$ cat config.mk
export PLATFORM = ihp-sg13g2
export DESIGN_NAME = dinv_scale_flat
export DESIGN_NICKNAME = d
export VERILOG_FILES = /design/src/rtl/dinv_scale_pkg.sv /design/src/rtl/dinv_scale_if.sv /design/src/rtl/dinv_scale_q412_round_sat.sv /design/src/rtl/dinv_scale.sv /design/src/flat_wrapper.sv
export SDC_FILE = /design/constraint.sdc
export NUM_CORES = 1
export LEC_CHECK = 0
export BUFFER_PORTS_ARGS = -buffer_cell sg13g2_buf_4
export CORE_MARGIN = 24
export CORE_UTILIZATION = 40
export CTS_BUF_LIST = sg13g2_buf_8 sg13g2_buf_16
export DETAILED_ROUTE_END_ITERATION = 8
export RECOVER_POWER = 50
export SYNTH_ARGS = -nofsm -noshare
export SYNTH_HDL_FRONTEND = slang
export SYNTH_SLANG_ARGS = --single-unit
$ cat constraint.sdc
create_clock -name clk -period 10.3 [get_ports clk]
set_input_delay 2.06 -clock clk [delete_from_list [all_inputs] [get_ports clk]]
set_output_delay 2.06 -clock clk [all_outputs]
set_load 0.05 [all_outputs]
$ cat src/rtl/dinv_scale_pkg.sv
// Shared types and Q4.12 arithmetic constants for the diagonal-inverse scaler.
package dinv_scale_pkg;

  typedef enum logic {
    ST_LOAD  = 1'b0,
    ST_SCALE = 1'b1
  } state_e;

  localparam int unsigned FRAC_BITS   = 12;
  localparam int unsigned ROUND_CONST = 2048;

endpackage

$ cat src/rtl/dinv_scale_if.sv
// Diagonal load, y-input and z-output handshake bundle of the scaler.
interface dinv_scale_if #(
  parameter int unsigned W = 16
);
  logic         en;
  logic         reload;
  logic [W-1:0] d_in;
  logic         d_flag;
  logic [W-1:0] y_in;
  logic         y_valid;
  logic         y_ready;
  logic [W-1:0] z_out;
  logic         z_valid;
  logic         z_ready;
  logic         z_last;
  logic         load_done;
  logic         sat_flag;

  modport master (
    output en, reload, d_in, d_flag, y_in, y_valid, z_ready,
    input  y_ready, z_out, z_valid, z_last, load_done, sat_flag
  );

  modport slave (
    input  en, reload, d_in, d_flag, y_in, y_valid, z_ready,
    output y_ready, z_out, z_valid, z_last, load_done, sat_flag
  );
endinterface

$ cat src/rtl/dinv_scale_q412_round_sat.sv
// Rounds a Q8.24-scaled product back to Q4.12 (half up) and saturates to W bits.
module q412_round_sat
  import dinv_scale_pkg::*;
#(
  parameter int unsigned W = 16
) (
  input  logic signed [2*W:0] prod_i,
  output logic [W-1:0]        z_c_o,
  output logic                sat_c_o
);
  localparam int unsigned PW = 2 * W + 1;
  localparam int unsigned SW = PW + 1 - FRAC_BITS;

  logic signed [PW:0] sum_c;
  logic [SW-1:0]      shr_c;
  logic               pos_c;

  // One guard bit keeps the rounding add from wrapping at the positive extreme.
  always_comb begin
    sum_c   = $signed({prod_i[PW-1], prod_i}) + $signed((PW + 1)'(ROUND_CONST));
    shr_c   = SW'(sum_c >>> FRAC_BITS);
    pos_c   = ~shr_c[SW-1];
    sat_c_o = (shr_c[SW-1:W-1] != {(SW - W + 1){shr_c[SW-1]}});
    if (sat_c_o) begin
      z_c_o = pos_c ? {1'b0, {(W - 1){1'b1}}} : {1'b1, {(W - 1){1'b0}}};
    end else begin
      z_c_o = shr_c[W-1:0];
    end
  end

endmodule

$ cat src/rtl/dinv_scale.sv
// Stores an N-entry reciprocal diagonal, then scales streamed vectors element-wise
// through a two-stage multiply / round-saturate pipeline.
module dinv_scale
  import dinv_scale_pkg::*;
#(
  parameter int unsigned N = 8,
  parameter int unsigned W = 16
) (
  input logic        clk,
  input logic        rst,
  dinv_scale_if.slave bus
);
  localparam int unsigned IW = (N > 1) ? $clog2(N) : 1;
  localparam int unsigned PW = 2 * W + 1;

  state_e               state_q;
  logic [W-1:0]         dinv_q [N];
  logic [IW-1:0]        idx_q;
  logic [IW-1:0]        k_q;
  logic                 s1_valid_q;
  logic                 s1_last_q;
  logic signed [PW-1:0] s1_prod_q;
  logic [W-1:0]         z_out_q;
  logic                 z_valid_q;
  logic                 z_last_q;
  logic                 sat_q;

  logic                 adv_c;
  logic                 y_fire_c;
  logic                 d_fire_c;
  logic signed [PW-1:0] d_sx_c;
  logic signed [PW-1:0] y_sx_c;
  logic signed [PW-1:0] prod_d;
  logic [W-1:0]         z_rs_c;
  logic                 sat_rs_c;

  // Reload takes priority: a coincident d_flag or y transfer has no effect.
  assign adv_c    = ~z_valid_q | bus.z_ready;
  assign y_fire_c = (state_q == ST_SCALE) & bus.en & adv_c & bus.y_valid & ~bus.reload;
  assign d_fire_c = (state_q == ST_LOAD) & bus.en & bus.d_flag & ~bus.reload;

  // Diagonal entry is unsigned, so it is zero-extended before the signed multiply.
  assign d_sx_c = PW'($signed({1'b0, dinv_q[k_q]}));
  assign y_sx_c = PW'($signed(bus.y_in));
  assign prod_d = d_sx_c * y_sx_c;

  q412_round_sat #(.W(W)) u_round_sat (
    .prod_i  (s1_prod_q),
    .z_c_o   (z_rs_c),
    .sat_c_o (sat_rs_c)
  );

  always_ff @(posedge clk) begin
    if (d_fire_c) begin
      dinv_q[idx_q] <= bus.d_in;
    end
  end

  always_ff @(posedge clk or negedge rst) begin
    if (!rst) begin
      state_q    <= ST_LOAD;
      idx_q      <= '0;
      k_q        <= '0;
      s1_valid_q <= 1'b0;
      s1_last_q  <= 1'b0;
      s1_prod_q  <= '0;
      z_out_q    <= '0;
      z_valid_q  <= 1'b0;
      z_last_q   <= 1'b0;
      sat_q      <= 1'b0;
    end else if (bus.en) begin
      if (bus.reload) begin
        state_q    <= ST_LOAD;
        idx_q      <= '0;
        k_q        <= '0;
        s1_valid_q <= 1'b0;
        z_valid_q  <= 1'b0;
        sat_q      <= 1'b0;
      end else begin
        if (d_fire_c) begin
          if (idx_q == IW'(N - 1)) begin
            idx_q   <= '0;
            state_q <= ST_SCALE;
          end else begin
            idx_q <= idx_q + IW'(1);
          end
        end
        // Both stages move together only when the output slot is free.
        if (adv_c) begin
          s1_valid_q <= y_fire_c;
          if (y_fire_c) begin
            s1_prod_q <= prod_d;
            s1_last_q <= (k_q == IW'(N - 1));
            k_q       <= (k_q == IW'(N - 1)) ? '0 : k_q + IW'(1);
          end
          z_valid_q <= s1_valid_q;
          if (s1_valid_q) begin
            z_out_q  <= z_rs_c;
            z_last_q <= s1_last_q;
            if (sat_rs_c) begin
              sat_q <= 1'b1;
            end
          end
        end
      end
    end
  end

  assign bus.y_ready   = (state_q == ST_SCALE) & bus.en & adv_c;
  assign bus.z_out     = z_out_q;
  assign bus.z_valid   = z_valid_q;
  assign bus.z_last    = z_last_q;
  assign bus.load_done = (state_q == ST_SCALE);
  assign bus.sat_flag  = sat_q;

endmodule

$ cat src/flat_wrapper.sv
// flat-port wrapper written by rule: the top's interface ports become plain ports
module dinv_scale_flat import dinv_scale_pkg::*;
#(
  parameter int unsigned N = 8,
  parameter int unsigned W = 16
)
  (clk, rst, bus_en, bus_reload, bus_d_in, bus_d_flag, bus_y_in, bus_y_valid, bus_z_ready, bus_y_ready, bus_z_out, bus_z_valid, bus_z_last, bus_load_done, bus_sat_flag);
  dinv_scale_if #(.W(W)) bus_i ();
  input logic clk;
  input logic rst;
  input wire logic [$bits(bus_i.en)-1:0] bus_en;
  input wire logic [$bits(bus_i.reload)-1:0] bus_reload;
  input wire logic [$bits(bus_i.d_in)-1:0] bus_d_in;
  input wire logic [$bits(bus_i.d_flag)-1:0] bus_d_flag;
  input wire logic [$bits(bus_i.y_in)-1:0] bus_y_in;
  input wire logic [$bits(bus_i.y_valid)-1:0] bus_y_valid;
  input wire logic [$bits(bus_i.z_ready)-1:0] bus_z_ready;
  output wire logic [$bits(bus_i.y_ready)-1:0] bus_y_ready;
  output wire logic [$bits(bus_i.z_out)-1:0] bus_z_out;
  output wire logic [$bits(bus_i.z_valid)-1:0] bus_z_valid;
  output wire logic [$bits(bus_i.z_last)-1:0] bus_z_last;
  output wire logic [$bits(bus_i.load_done)-1:0] bus_load_done;
  output wire logic [$bits(bus_i.sat_flag)-1:0] bus_sat_flag;
  assign bus_i.en = bus_en;
  assign bus_i.reload = bus_reload;
  assign bus_i.d_in = bus_d_in;
  assign bus_i.d_flag = bus_d_flag;
  assign bus_i.y_in = bus_y_in;
  assign bus_i.y_valid = bus_y_valid;
  assign bus_i.z_ready = bus_z_ready;
  assign bus_y_ready = bus_i.y_ready;
  assign bus_z_out = bus_i.z_out;
  assign bus_z_valid = bus_i.z_valid;
  assign bus_z_last = bus_i.z_last;
  assign bus_load_done = bus_i.load_done;
  assign bus_sat_flag = bus_i.sat_flag;
  dinv_scale #(.N(N), .W(W)) u_core (.clk(clk), .rst(rst), .bus(bus_i));
endmodule
==> Yosys cells after proc, flatten, opt, wreduce, memory -nomap -nowiden <==
Memory sizes are Yosys's and may differ from the RTL's.
Cells that the tools add are included.
{ "op_classes": {"addsub": 3, "mul": 1, "n_eq_ne": 3, "bitwise": 11, "mux": 22, "n_reduce_logical": 13} }
{ "op_table": {"columns": ["op", "n"], "rows": [
  ["adder 33 x 13 -> 34 bit, second input constant", 1],
  ["multiplier 17 x 16 -> 33 bit", 1],
  ["2-to-1 mux 16 bit", 2],
  ["2-to-1 mux 3 bit", 7],
  ["2-to-1 mux 1 bit", 13],
  ["AND reduction 4 bit", 3],
  ["nonzero test 2 bit", 6],
  ["bitwise AND 1 bit", 7],
  ["adder 3 x 1 -> 3 bit, second input constant", 2],
  ["equality test 3 bit, second input constant", 2],
  ["!= test 6 bit", 1],
  ["AND reduction 3 bit", 2],
  ["AND reduction 2 bit", 2],
  ["NOT 1 bit", 3],
  ["bitwise OR 1 bit", 1]
]} }
{ "word_totals": {"ramBits": 128, "input_bits": 39, "elab_cells": 64, "output_inout_bits": 21, "n_memories": 1, "register_bits": 61} }
{ "mem_list": {"columns": ["memory", "words", "word_bits", "read_ports", "rd_ports_with_merged_regs", "write_ports", "line", "rtl"], "rows": [
  ["u_core.dinv_q", 8, 16, 1, 0, 1, "dinv_scale.sv:17", "logic [W-1:0] dinv_q [N];"]
]} }

==> Logic depth before layout (Yosys ltp) <==
Gate-level depths: netlist of the first run.
{ "depth": {"depth_word": 8, "mapped_depth": 39, "ltp_nobuf": 28} }

==> By module <==
Synthesis of the first run repeated with hierarchy kept, for this count alone.
{ "unflattened": {"cells_unflattened": 2995, "hier_area_um2": 39441.3} }
{ "modules_own_cells": {"columns": ["mod", "n_inst", "area_per_inst_um2", "cells_each", "seq_area_each_um2"], "rows": [
  ["dinv_scale", 1, 38653.9, 2921, 9258.9],
  ["q412_round_sat", 1, 787.4, 74, 0.0]
]} }

==> Worst setup path before layout of the first run <==
OpenSTA, ideal clock, no wires.
{ "synth_timing": {"path_type": "in2reg", "start": "in bus_y_in[7]", "end": "reg u_core.s1_prod_q[29]", "required_time_ps": 10172, "n_path_buf": 4, "path_stages": 29, "arrival_ps": 5710, "setup_time_ps": 128, "slack_ps": 4462, "path_cell_list": "buf_1 -> buf_1 -> buf_1 -> nand2_1 -> xor2_1 -> xnor2_1 -> mux2_1 -> or4_1 -> o21ai_1 -> mux2_1 -> and2_1 -> xnor2_1 -> xor2_1 -> nand2_1 -> a221oi_1 -> nand2b_2 -> nand3_1 -> nand3_1 -> buf_4 -> a221oi_1 -> o21ai_1 -> a221oi_1 -> nor3_1 -> nor3_2 -> nand2b_2 -> a21oi_2 -> o21ai_1 -> xor2_1 -> o21ai_1"} }
{ "synth_between": {"elab_chain_cells": 1} }
{ "synth_lines": {"columns": ["item", "line", "rtl"], "rows": [
  ["start, declared", "flat_wrapper.sv:15", "input wire logic [$bits(bus_i.y_in)-1:0] bus_y_in;"],
  ["multiplier 17 x 16 -> 33 bit", "dinv_scale.sv:45", "assign prod_d = d_sx_c * y_sx_c;"],
  ["end signal, assigned", "dinv_scale.sv:92", "s1_prod_q <= prod_d;"],
  ["end, declared", "dinv_scale.sv:22", "logic signed [PW-1:0] s1_prod_q;"]
]} }
Every way passes these cells.
A chain may end at the register's enable or synchronous reset.

==> Final worst setup path of the first run <==
{ "layout_timing": {"start": "reg u_core.k_q[0]", "end": "reg u_core.s1_prod_q[30]"} }
{ "layout_between": {"elab_chain_cells": 2} }
{ "layout_lines": {"columns": ["item", "line", "rtl"], "rows": [
  ["start, declared", "dinv_scale.sv:19", "logic [IW-1:0] k_q;"],
  ["start signal, assigned", "dinv_scale.sv:94", "k_q <= (k_q == IW'(N - 1)) ? '0 : k_q + IW'(1);"],
  ["memory (8 x 16 bit)", null, null],
  ["multiplier 17 x 16 -> 33 bit", "dinv_scale.sv:45", null]
]} }
Every way passes these cells.

==> flow_summary.toml, run 1 <==
[outcome]
outcome = "complete, but fails checks"
violations = "max-fanout violations"

[clock_network]
cts_tree = "done"
cts-root-buf = "buf_16"
h-tree-depth = 5
cts.path.max_buffers = 3
cts.sinks = 177
clk_pin_slew_ps = 20
cts_setup_buffers = 0
hold_buffers = 0
cts_resized = 0
insertion_delay_ps = 300
numCtsBuffers = 49

[die]
dieArea_um2 = 121000
io_pins = 60
die_y_um = 348
tap_cells = 0
start_util_pct = 40.7
core-area_um2 = 88300
fp.dieW_um = 348
rows = 78

[route]
drt_wl_total_um = 72300
num_vias = 18000
drtPass1Iterations = 6
drt-wirelength-per-cell_um = 25.2
drt_iter0_markers = 986
post_drt_via_cell_ratio = 6.29
drc = 0
postRouteAntennaNets = 0

[placement]
place_congestion = 0.491
portBuffers = 59
dp_hpwl_um = 58900

[synthesis]
syn_area_per_cell_um2 = 13.2
ys_types = 38
synth_seq_cells = 177
syn_area_um2 = 35900
synth_warnings = 1
syn_inst = 2725
synth_ff_type = "dfrbpq_1"
ys_seq_area_share_pct = 24.1

[sta]
slew_viol_final = 0
hold_viol = 0
rsz0062_at_grt = "no"
finalCritPeriodShare_pct = 65.5
slew_headroom_pct = 55.5
fmax_ghz = 0.148
setup_tns_ps = 0
drv_fanout = 1
skew_ps = 12.9
setup_viol = 0
fin_crit_ps = 6750
worst_pin_slew_ps = 1120

[global_routing]
metal4_usage_pct = 0.122
grt_usage_pct = 7.74
use_metal2_pct = 19.7
grt_start_max_net_pins = 17
grt_busiest_layer = "Metal2"
antenna_found_initial = 0
grt_pass1_vias = 17700
grt_util_metal3_pct = 11.9
grt.overflow.total = 0
grt_pass1_wl_um = 115000

[final_layout]
area_growth_pct = 7.27
fillers = 5487
diodes = 0
finish.net_count = 2893
drive_gt1_share_pct = 3.87
mostFrequentLayoutCells = "nand2_1 (425), xnor2_1 (336), o21ai_1 (228)"
final_common_cell = "nand2_1"

[worst_setup_path]
slowest_delay_ps = 890
cp_top_family = "simple AND/OR/NAND/NOR gates"
crit_path_top_delay_cell = "nor4_1"
crit_buf_inv = 3
path_common_cell = "o21ai_1"
criticalPathCategory = "reg -> reg"
critPathLaunchType = "flop"
end_kind = "flop"
arrival_ps = 6930
required_ps = 10480
worstPathMaxFanout = 8

[flow_run]
cap_violations = 0

[min_path]
hold_path_class = "reg -> reg"
## cells by family (layout without fill, tap and decap cells)
| family | count (synthesis) | after routing | share of synthesized area [%] |
|---|---|---|---|
| buffers and inverters | 338 | 353 | 7.93 |
| xor gates and xnor gates | 454 | 454 | 18.3 |
| other | 1 | 128 | 0.0202 |
| and+or+nand+nor | 1038 | 1038 | 24.3 |
| DFF | 177 | 177 | 24.1 |
| AOI/OAI and AO/OA | 512 | 512 | 14.3 |
| muxes | 205 | 205 | 10.9 |
## path summary, 6_finish.rpt
| path | startpoint | endpoint | slack [ps] | cells after the start |
|---|---|---|---|---|
| max | u_core.k_q[0]$_DFFE_PN0P_ | u_core.s1_prod_q[30]$_DFFE_PN0P_ | 3550 | 31 |
| min | u_core.bus.z_out[15]$_DFFE_PN0P_ | u_core.bus.z_out[15]$_DFFE_PN0P_ | 280 | 2 |
| max reg2reg | u_core.k_q[0]$_DFFE_PN0P_ | u_core.s1_prod_q[30]$_DFFE_PN0P_ | 3550 | 31 |
| min reg2reg | u_core.bus.z_out[15]$_DFFE_PN0P_ | u_core.bus.z_out[15]$_DFFE_PN0P_ | 280 | 2 |
| max in group asynchronous | rst | u_core.k_q[2]$_DFFE_PN0P_ | 7370 | 4 |
| min in group asynchronous | rst | u_core.s1_prod_q[30]$_DFFE_PN0P_ | 2110 | 1 |
## metal layers
layer	vias up	part of all wire (%)	wire, µm
Metal2	8214	54	39300
Metal1	9354	-	-
Metal3	470	42	30200
Metal4	0	3.9	2820
Metal5	-	0	0
## state kept, by name, indices dropped and copies added, names as in the netlist
| name | count |
|---|---|
| u_core.bus.load_done | 1 |
| u_core.dinv_q | 128 |
| u_core.s1_last_q | 1 |
| u_core.bus.z_last | 1 |
| u_core.bus.z_out | 16 |
| u_core.s1_valid_q | 1 |
| u_core.bus.sat_flag | 1 |
| u_core.idx_q | 3 |
| u_core.s1_prod_q | 21 |
| u_core.bus.z_valid | 1 |
| u_core.k_q | 3 |
## area by class of cell
cell class	instances	area (µm²)	share of cell area, %
Clock buffer	49	2220	5.76
Clock inverter	15	81.6	0.212
Inverter	71	386	1.00
Multi-Input combinational cell	2209	24400	63.3
Sequential cell	177	8670	22.5
Tie cell	128	929	2.41
Timing Repair Buffer	218	1850	4.80
## metrics by stage
| step | area, µm² | hold WS, ps | utilization [%] | setup WS [ps] | instances |
|---|---|---|---|---|---|
| 6_report | 38600 | 278 | 43.7 | 3550 | 2867 |
| 5_1_grt | 38600 | 298 | 43.7 | 2860 | 2867 |
| 4_1_cts | 38700 | 284 | 43.8 | 3460 | 2867 |
| 3_5_place_dp | 36400 | 279 | 41.2 | 3370 | 2803 |
| 3_3_place_gp | 36400 | 276 | 41.2 | 3530 | 2803 |
| 2_1_floorplan | 36900 | 262 | - | 4460 | 2852 |
## cell usage after synthesis (26+ instances only)
| cell | count | area share (%) |
|---|---|---|
| a21o_1 | 70 | 2.5 |
| buf_1 | 213 | 4.3 |
| mux2_1 | 195 | 9.8 |
| a21oi_1 | 133 | 3.4 |
| nand3_1 | 62 | 1.6 |
| o21ai_1 | 228 | 5.8 |
| xnor2_1 | 336 | 14 |
| nor3_1 | 31 | 0.78 |
| nor2b_1 | 30 | 0.76 |
| and2_1 | 67 | 1.7 |
| a22oi_1 | 50 | 1.5 |
| inv_1 | 71 | 1.1 |
| a221oi_1 | 26 | 1.1 |
| nand2_1 | 425 | 8.6 |
| nor2_1 | 188 | 3.8 |
| dfrbpq_1 | 177 | 24 |
| nand4_1 | 38 | 1.2 |
| xor2_1 | 118 | 4.8 |
| nand2b_1 | 59 | 1.5 |
| or2_1 | 42 | 1.1 |
## worst register-to-register path: cells and delay by family (launching register included)
kind	cells	stage delay, ps
AND/OR/NAND/NOR	9	2030
multiplexers	2	400
flip-flops	1	260
buffers and inverters	3	730
AO/OA/AOI/OAI	11	1930
XOR/XNOR	6	1270
Power of run 1 is left out: the tool's default activity adds up to more than one toggle a clock period on the data nets, which glitch-free logic cannot reach.
==> run 2, diff against run 1 <==
--- a/config.mk
+++ b/config.mk
@@ -5,6 +5,7 @@
 export SDC_FILE = /design/constraint.sdc
 export NUM_CORES = 1
 export LEC_CHECK = 0
+export ABC_AREA = 1
 export BUFFER_PORTS_ARGS = -buffer_cell sg13g2_buf_4
 export CORE_MARGIN = 24
 export CORE_UTILIZATION = 40
==> constraint.sdc (replaced) <==
create_clock -name clk -period 6.4 [get_ports clk]
set_input_delay 1.28 -clock clk [delete_from_list [all_inputs] [get_ports clk]]
set_output_delay 1.28 -clock clk [all_outputs]
set_load 0.05 [all_outputs]
==> flow_summary.toml, run 2 <==
[outcome]
outcome = "complete, but fails checks"
violations = "max-fanout violations"

[sta]
fin_crit_ps = 4960
setup_viol = 0
hold_viol = 0
fmax_ghz = 0.202
worst_pin_slew_ps = 540
finalCritPeriodShare_pct = 77.5
setup_tns_ps = 0
slew_headroom_pct = 78.4
slew_viol_final = 0
skew_ps = 14.9
rsz0062_at_grt = "no"
drv_fanout = 1

[placement]
place_area_um2 = 34200
dp_hpwl_um = 55600
placedCellCount = 2982
portBuffers = 59
place_congestion = 0.504

[die]
die_y_um = 336
io_pins = 60
core-area_um2 = 81600
fp.dieW_um = 336
start_util_pct = 40.7
rows = 75
tap_cells = 0
dieArea_um2 = 113000

[global_routing]
grt_pass1_wl_um = 106000
grt_pass1_vias = 17200
antenna_found_initial = 0
grt.overflow.total = 0
grt_usage_pct = 7.81
grt_start_max_net_pins = 17

[clock_network]
cts_tree = "done"
insertion_delay_ps = 310
cts-root-buf = "buf_16"
h-tree-depth = 5
cts_resized = 0
cts.path.max_buffers = 3
clk_pin_slew_ps = 20
hold_buffers = 0
numCtsBuffers = 49
cts.sinks = 177
cts_setup_buffers = 0

[worst_setup_path]
r2r_slack_ps = 1440
reg2reg_depth = 49
arrival_ps = 5130
criticalPathCategory = "reg -> reg"
worstPathMaxFanout = 8
path_common_cell = "nand2_2"
critPathLaunchType = "flop"
crit_path_end = "u_core.s1_prod_q[30]$_DFFE_PN0P_"
slowest_delay_ps = 280
crit_path_start = "u_core.k_q[0]$_DFFE_PN0P_"
required_ps = 6580
r2r-start = "u_core.k_q[0]$_DFFE_PN0P_"
crit_path_top_delay_cell = "dfrbpq_1"
end_kind = "flop"
reg2reg_to = "u_core.s1_prod_q[30]$_DFFE_PN0P_"

[final_layout]
diodes = 0
drive_gt1_share_pct = 7.22
final_core_util_pct = 44.5
regMostFlops = "u_core.dinv_q"
area_growth_pct = 9.49
final_common_cell = "nand2_1"
final_area_um2 = 36400
final_cells = 3046
finish.net_count = 3072
mostFrequentLayoutCells = "nand2_1 (531), nor2_1 (309), inv_1 (260)"
largest_reg_flops = 128

[synthesis]
yosys.area.top_type = "dfrbpq_1"
syn_area_um2 = 33200
syn_area_per_cell_um2 = 11.8
synthTopCellsByArea = "dfrbpq_1 (26%), nand2_1 (12%), xnor2_1 (8.7%)"
ys_types = 35
synth_commonest_cells = "nand2_1 (531), nor2_1 (309), inv_1 (245)"
synth_seq_cells = 177
synth_ff_type = "dfrbpq_1"
syn_inst = 2802
netlist.area_leader.share_pct = 26.1
synth.most_common_cell = "nand2_1"
synth_warnings = 1
ys_seq_area_share_pct = 26.1

[route]
post_drt_via_cell_ratio = 5.71
num_vias = 17400
drt_wl_total_um = 67200
postRouteAntennaNets = 0
drt_iter0_markers = 768
drt-wirelength-per-cell_um = 22.0
drc = 0
drtPass1Iterations = 4

[flow_run]
cap_violations = 0

[min_path]
hold_path_class = "reg -> reg"
## run 2: routing by layer
layer   vias up  wire (µm)  track usage (%)  part of all wire [%]
Metal5        -         94           0.0395                  0.14
Metal4        4       2220            0.309                   3.3
Metal3      360      30300             13.1                    45
Metal2     7716      34500             18.3                    51
Metal1     9321          -                -                     -
## run 2: cell type report
class	count	area (µm²)
fillers	5220	45300
tie cells	128	929
multi-input cells	2235	21400
clock buffers	49	2220
inverters	261	1510
clock inverters	15	81.6
flip-flops and latches	177	8670
repair buffers	181	1580
## run 2: kinds of logic after synthesis
kind of cell           synth area share, %
buffers and inverters                 9.54
multiplexers                        0.0547
other                               0.0219
flip-flops                            26.1
XOR/XNOR                              16.4
AND/OR/NAND/NOR                       36.3
AO/OA/AOI/OAI                         11.5
## run 2: critical path, delay by kind of cell (launching register included)
family / cells / cell delay, ps
buf+inv: 5 / 890
flops: 1 / 280
xor+xnor: 3 / 470
simple gates: 39 / 3050
compound gates: 2 / 160
## run 2: metrics by stage
| stage | hold WS (ps) | setup WS [ps] |
|---|---|---|
| final | 283 | 1440 |
| after global routing | 300 | 833 |
| after floorplan | 266 | 1920 |
| after detailed placement | 279 | 1140 |
| after global placement | 275 | 1360 |
| after CTS | 284 | 1370 |
## run 2: worst min path at each step
stage | start | to | slack (ps) | depth (start not counted)
final | u_core.dinv_q[5][2]$_DFFE_PP_ | u_core.dinv_q[5][2]$_DFFE_PP_ | 280 | 2
after global placement | u_core.dinv_q[0][7]$_DFFE_PP_ | u_core.dinv_q[0][7]$_DFFE_PP_ | 270 | 2
after detailed placement | u_core.dinv_q[1][4]$_DFFE_PP_ | u_core.dinv_q[1][4]$_DFFE_PP_ | 280 | 2
after global routing | u_core.dinv_q[7][8]$_DFFE_PP_ | u_core.dinv_q[7][8]$_DFFE_PP_ | 300 | 2
after floorplan | u_core.dinv_q[1][0]$_DFFE_PP_ | u_core.dinv_q[1][0]$_DFFE_PP_ | 270 | 2
after CTS | u_core.s1_valid_q$_DFFE_PN0P_ | u_core.bus.sat_flag$_DFFE_PN0P_ | 280 | 2
Power of run 2 is left out for the same reason.
==> run 3, diff against run 2 <==
==> constraint.sdc (replaced) <==
create_clock -name clk -period 4.3 [get_ports clk]
set_input_delay 0.86 -clock clk [delete_from_list [all_inputs] [get_ports clk]]
set_output_delay 0.86 -clock clk [all_outputs]
set_load 0.05 [all_outputs]
==> flow_summary.toml, run 3 (synthesis results as in run 2) <==
[sta]
setup_tns_ps = 0
rsz0062_at_grt = "yes"
slew_viol_final = 0
setup_viol = 0
fmax_ghz = 0.236
hold_viol = 0
skew_ps = 19.5
drv_fanout = 1
finalCritPeriodShare_pct = 98.4
worst_pin_slew_ps = 588
fin_crit_ps = 4230
slew_headroom_pct = 76.6

[route]
post_drt_via_cell_ratio = 5.61
wl_metal4_um = 2730
num_vias = 18400
maxUsedRoutingLayer = "Metal5"
wl_metal3_um = 31100
drtPass1Iterations = 5
drt-wirelength-per-cell_um = 21.3
drt_wl_total_um = 69700
drt_iter0_markers = 856
wl_metal2_um = 35900
postRouteAntennaNets = 0
drc = 0

[worst_setup_path]
end_kind = "flop"
criticalPathCategory = "reg -> reg"
worstPathMaxFanout = 8
reg2reg_to = "u_core.s1_prod_q[29]$_DFFE_PN0P_"
path_common_cell = "nand2_2"
r2r-start = "u_core.k_q[0]$_DFFE_PN0P_"
reg2reg_depth = 37
crit_path_start = "u_core.k_q[0]$_DFFE_PN0P_"
slowest_delay_ps = 280
critPathLaunchType = "flop"
crit_path_top_delay_cell = "dfrbpq_2"
crit_buf_inv = 3
required_ps = 4470
r2r_slack_ps = 70
cp_top_family = "XOR/XNOR gates"
arrival_ps = 4400

[clock_network]
h-tree-depth = 5
cts.path.max_buffers = 3
cts_tree = "done"
cts.sinks = 177
numCtsBuffers = 49
insertion_delay_ps = 310
hold_buffers = 0
cts-root-buf = "buf_16"
clk_pin_slew_ps = 20

[placement]
place_congestion = 0.514
portBuffers = 59
dp_hpwl_um = 57800
placedCellCount = 3157

[flow_run]
cap_violations = 0

[min_path]
hold_start = "u_core.dinv_q[4][12]$_DFFE_PP_"
min_to = "u_core.dinv_q[4][12]$_DFFE_PP_"
hold_path_class = "reg -> reg"
holdPathStages = 2

[global_routing]
antenna_found_initial = 0
grt_usage_pct = 8.10
grt_pass1_wl_um = 112000
grt.overflow.total = 0
grt_pass1_vias = 18300
grt_start_max_net_pins = 17

[die]
core-area_um2 = 81600
io_pins = 60
rows = 75
start_util_pct = 40.7
fp.dieW_um = 336
dieArea_um2 = 113000
die_y_um = 336
tap_cells = 0

[final_layout]
finish.net_count = 3300
largest_reg_flops = 128
multi_input_area_um2 = 21500
diodes = 0
mostFrequentLayoutCells = "nand2_1 (524), buf_1 (309), nor2_1 (301)"
fillers = 5085
area_growth_pct = 16.1
final_common_cell = "nand2_1"
ff_latch_area_um2 = 8670
regMostFlops = "u_core.dinv_q"
final_cells = 3274
drive_gt1_share_pct = 9.47

[outcome]
outcome = "complete, but fails checks"
violations = "max-fanout violations"
[run 3: cell count changes in the layout (fill, tap and decap cells not counted), moves of 8 or more]
cell	change
nor2_1	-8
buf_1	+165
buf_2	+30
buf_4	+21
buf_8	+11
nor2_2	+8
[run 3: timing repair]
item | in CTS | in global routing
pin swaps | 1 | 72
gates resized for setup | 5 | 54
endpoints found under the setup margin | 6 | 11
setup buffers | 3 | 51
[run 3: worst max path at each step]
stage                     slack, ps  cells past startpoint                          endpoint
after global routing           -380                     42  u_core.s1_prod_q[29]$_DFFE_PN0P_
after CTS                       0.7                     52  u_core.s1_prod_q[30]$_DFFE_PN0P_
final                            70                     37  u_core.s1_prod_q[29]$_DFFE_PN0P_
after floorplan                 240                     40  u_core.s1_prod_q[29]$_DFFE_PN0P_
after detailed placement       -100                     48  u_core.s1_prod_q[30]$_DFFE_PN0P_
after global placement            3                     31  u_core.s1_prod_q[30]$_DFFE_PN0P_
[run 3: per-layer routing]
layer | GRT usage (%) | vias to the layer above
Metal3 | 13.5 | 415
Metal2 | 19.2 | 8159
Metal1 | - | 9778
Metal5 | 0 | -
Metal4 | 0.301 | 2
[run 3: per-stage QoR]
| stage | instance area, µm² | utilization [%] | hold WS (ps) | worst slack (ps) |
|---|---|---|---|---|
| final | 38500 | 47.2 | 284 | 69.8 |
| after global routing | 38500 | 47.2 | 299 | -378 |
| after CTS | 38100 | 46.6 | 286 | 0.732 |
| after detailed placement | 35700 | 43.7 | 279 | -104 |
| after global placement | 35700 | 43.7 | 275 | 2.90 |
| after floorplan | 34100 | - | 266 | 237 |
[run 3: layout make-up]
class / instances / share of cell area [%]
inverters: 261 / 3.92
clock inverters: 15 / 0.212
flip-flops and latches: 177 / 22.5
multi-input cells: 2235 / 55.7
tie cells: 128 / 2.41
clock buffers: 49 / 5.77
repair buffers: 409 / 9.50
[run 3: worst reg2reg max path, delay by kind of cell (launching register included)]
family                    cells  stage delay [ps]
and+or+nand+nor              20             1250
AOI/OAI and AO/OA             1               50
buffers and inverters         3              290
DFF                           1              280
xor gates and xnor gates     13             2230
Power of run 3 is left out for the same reason.
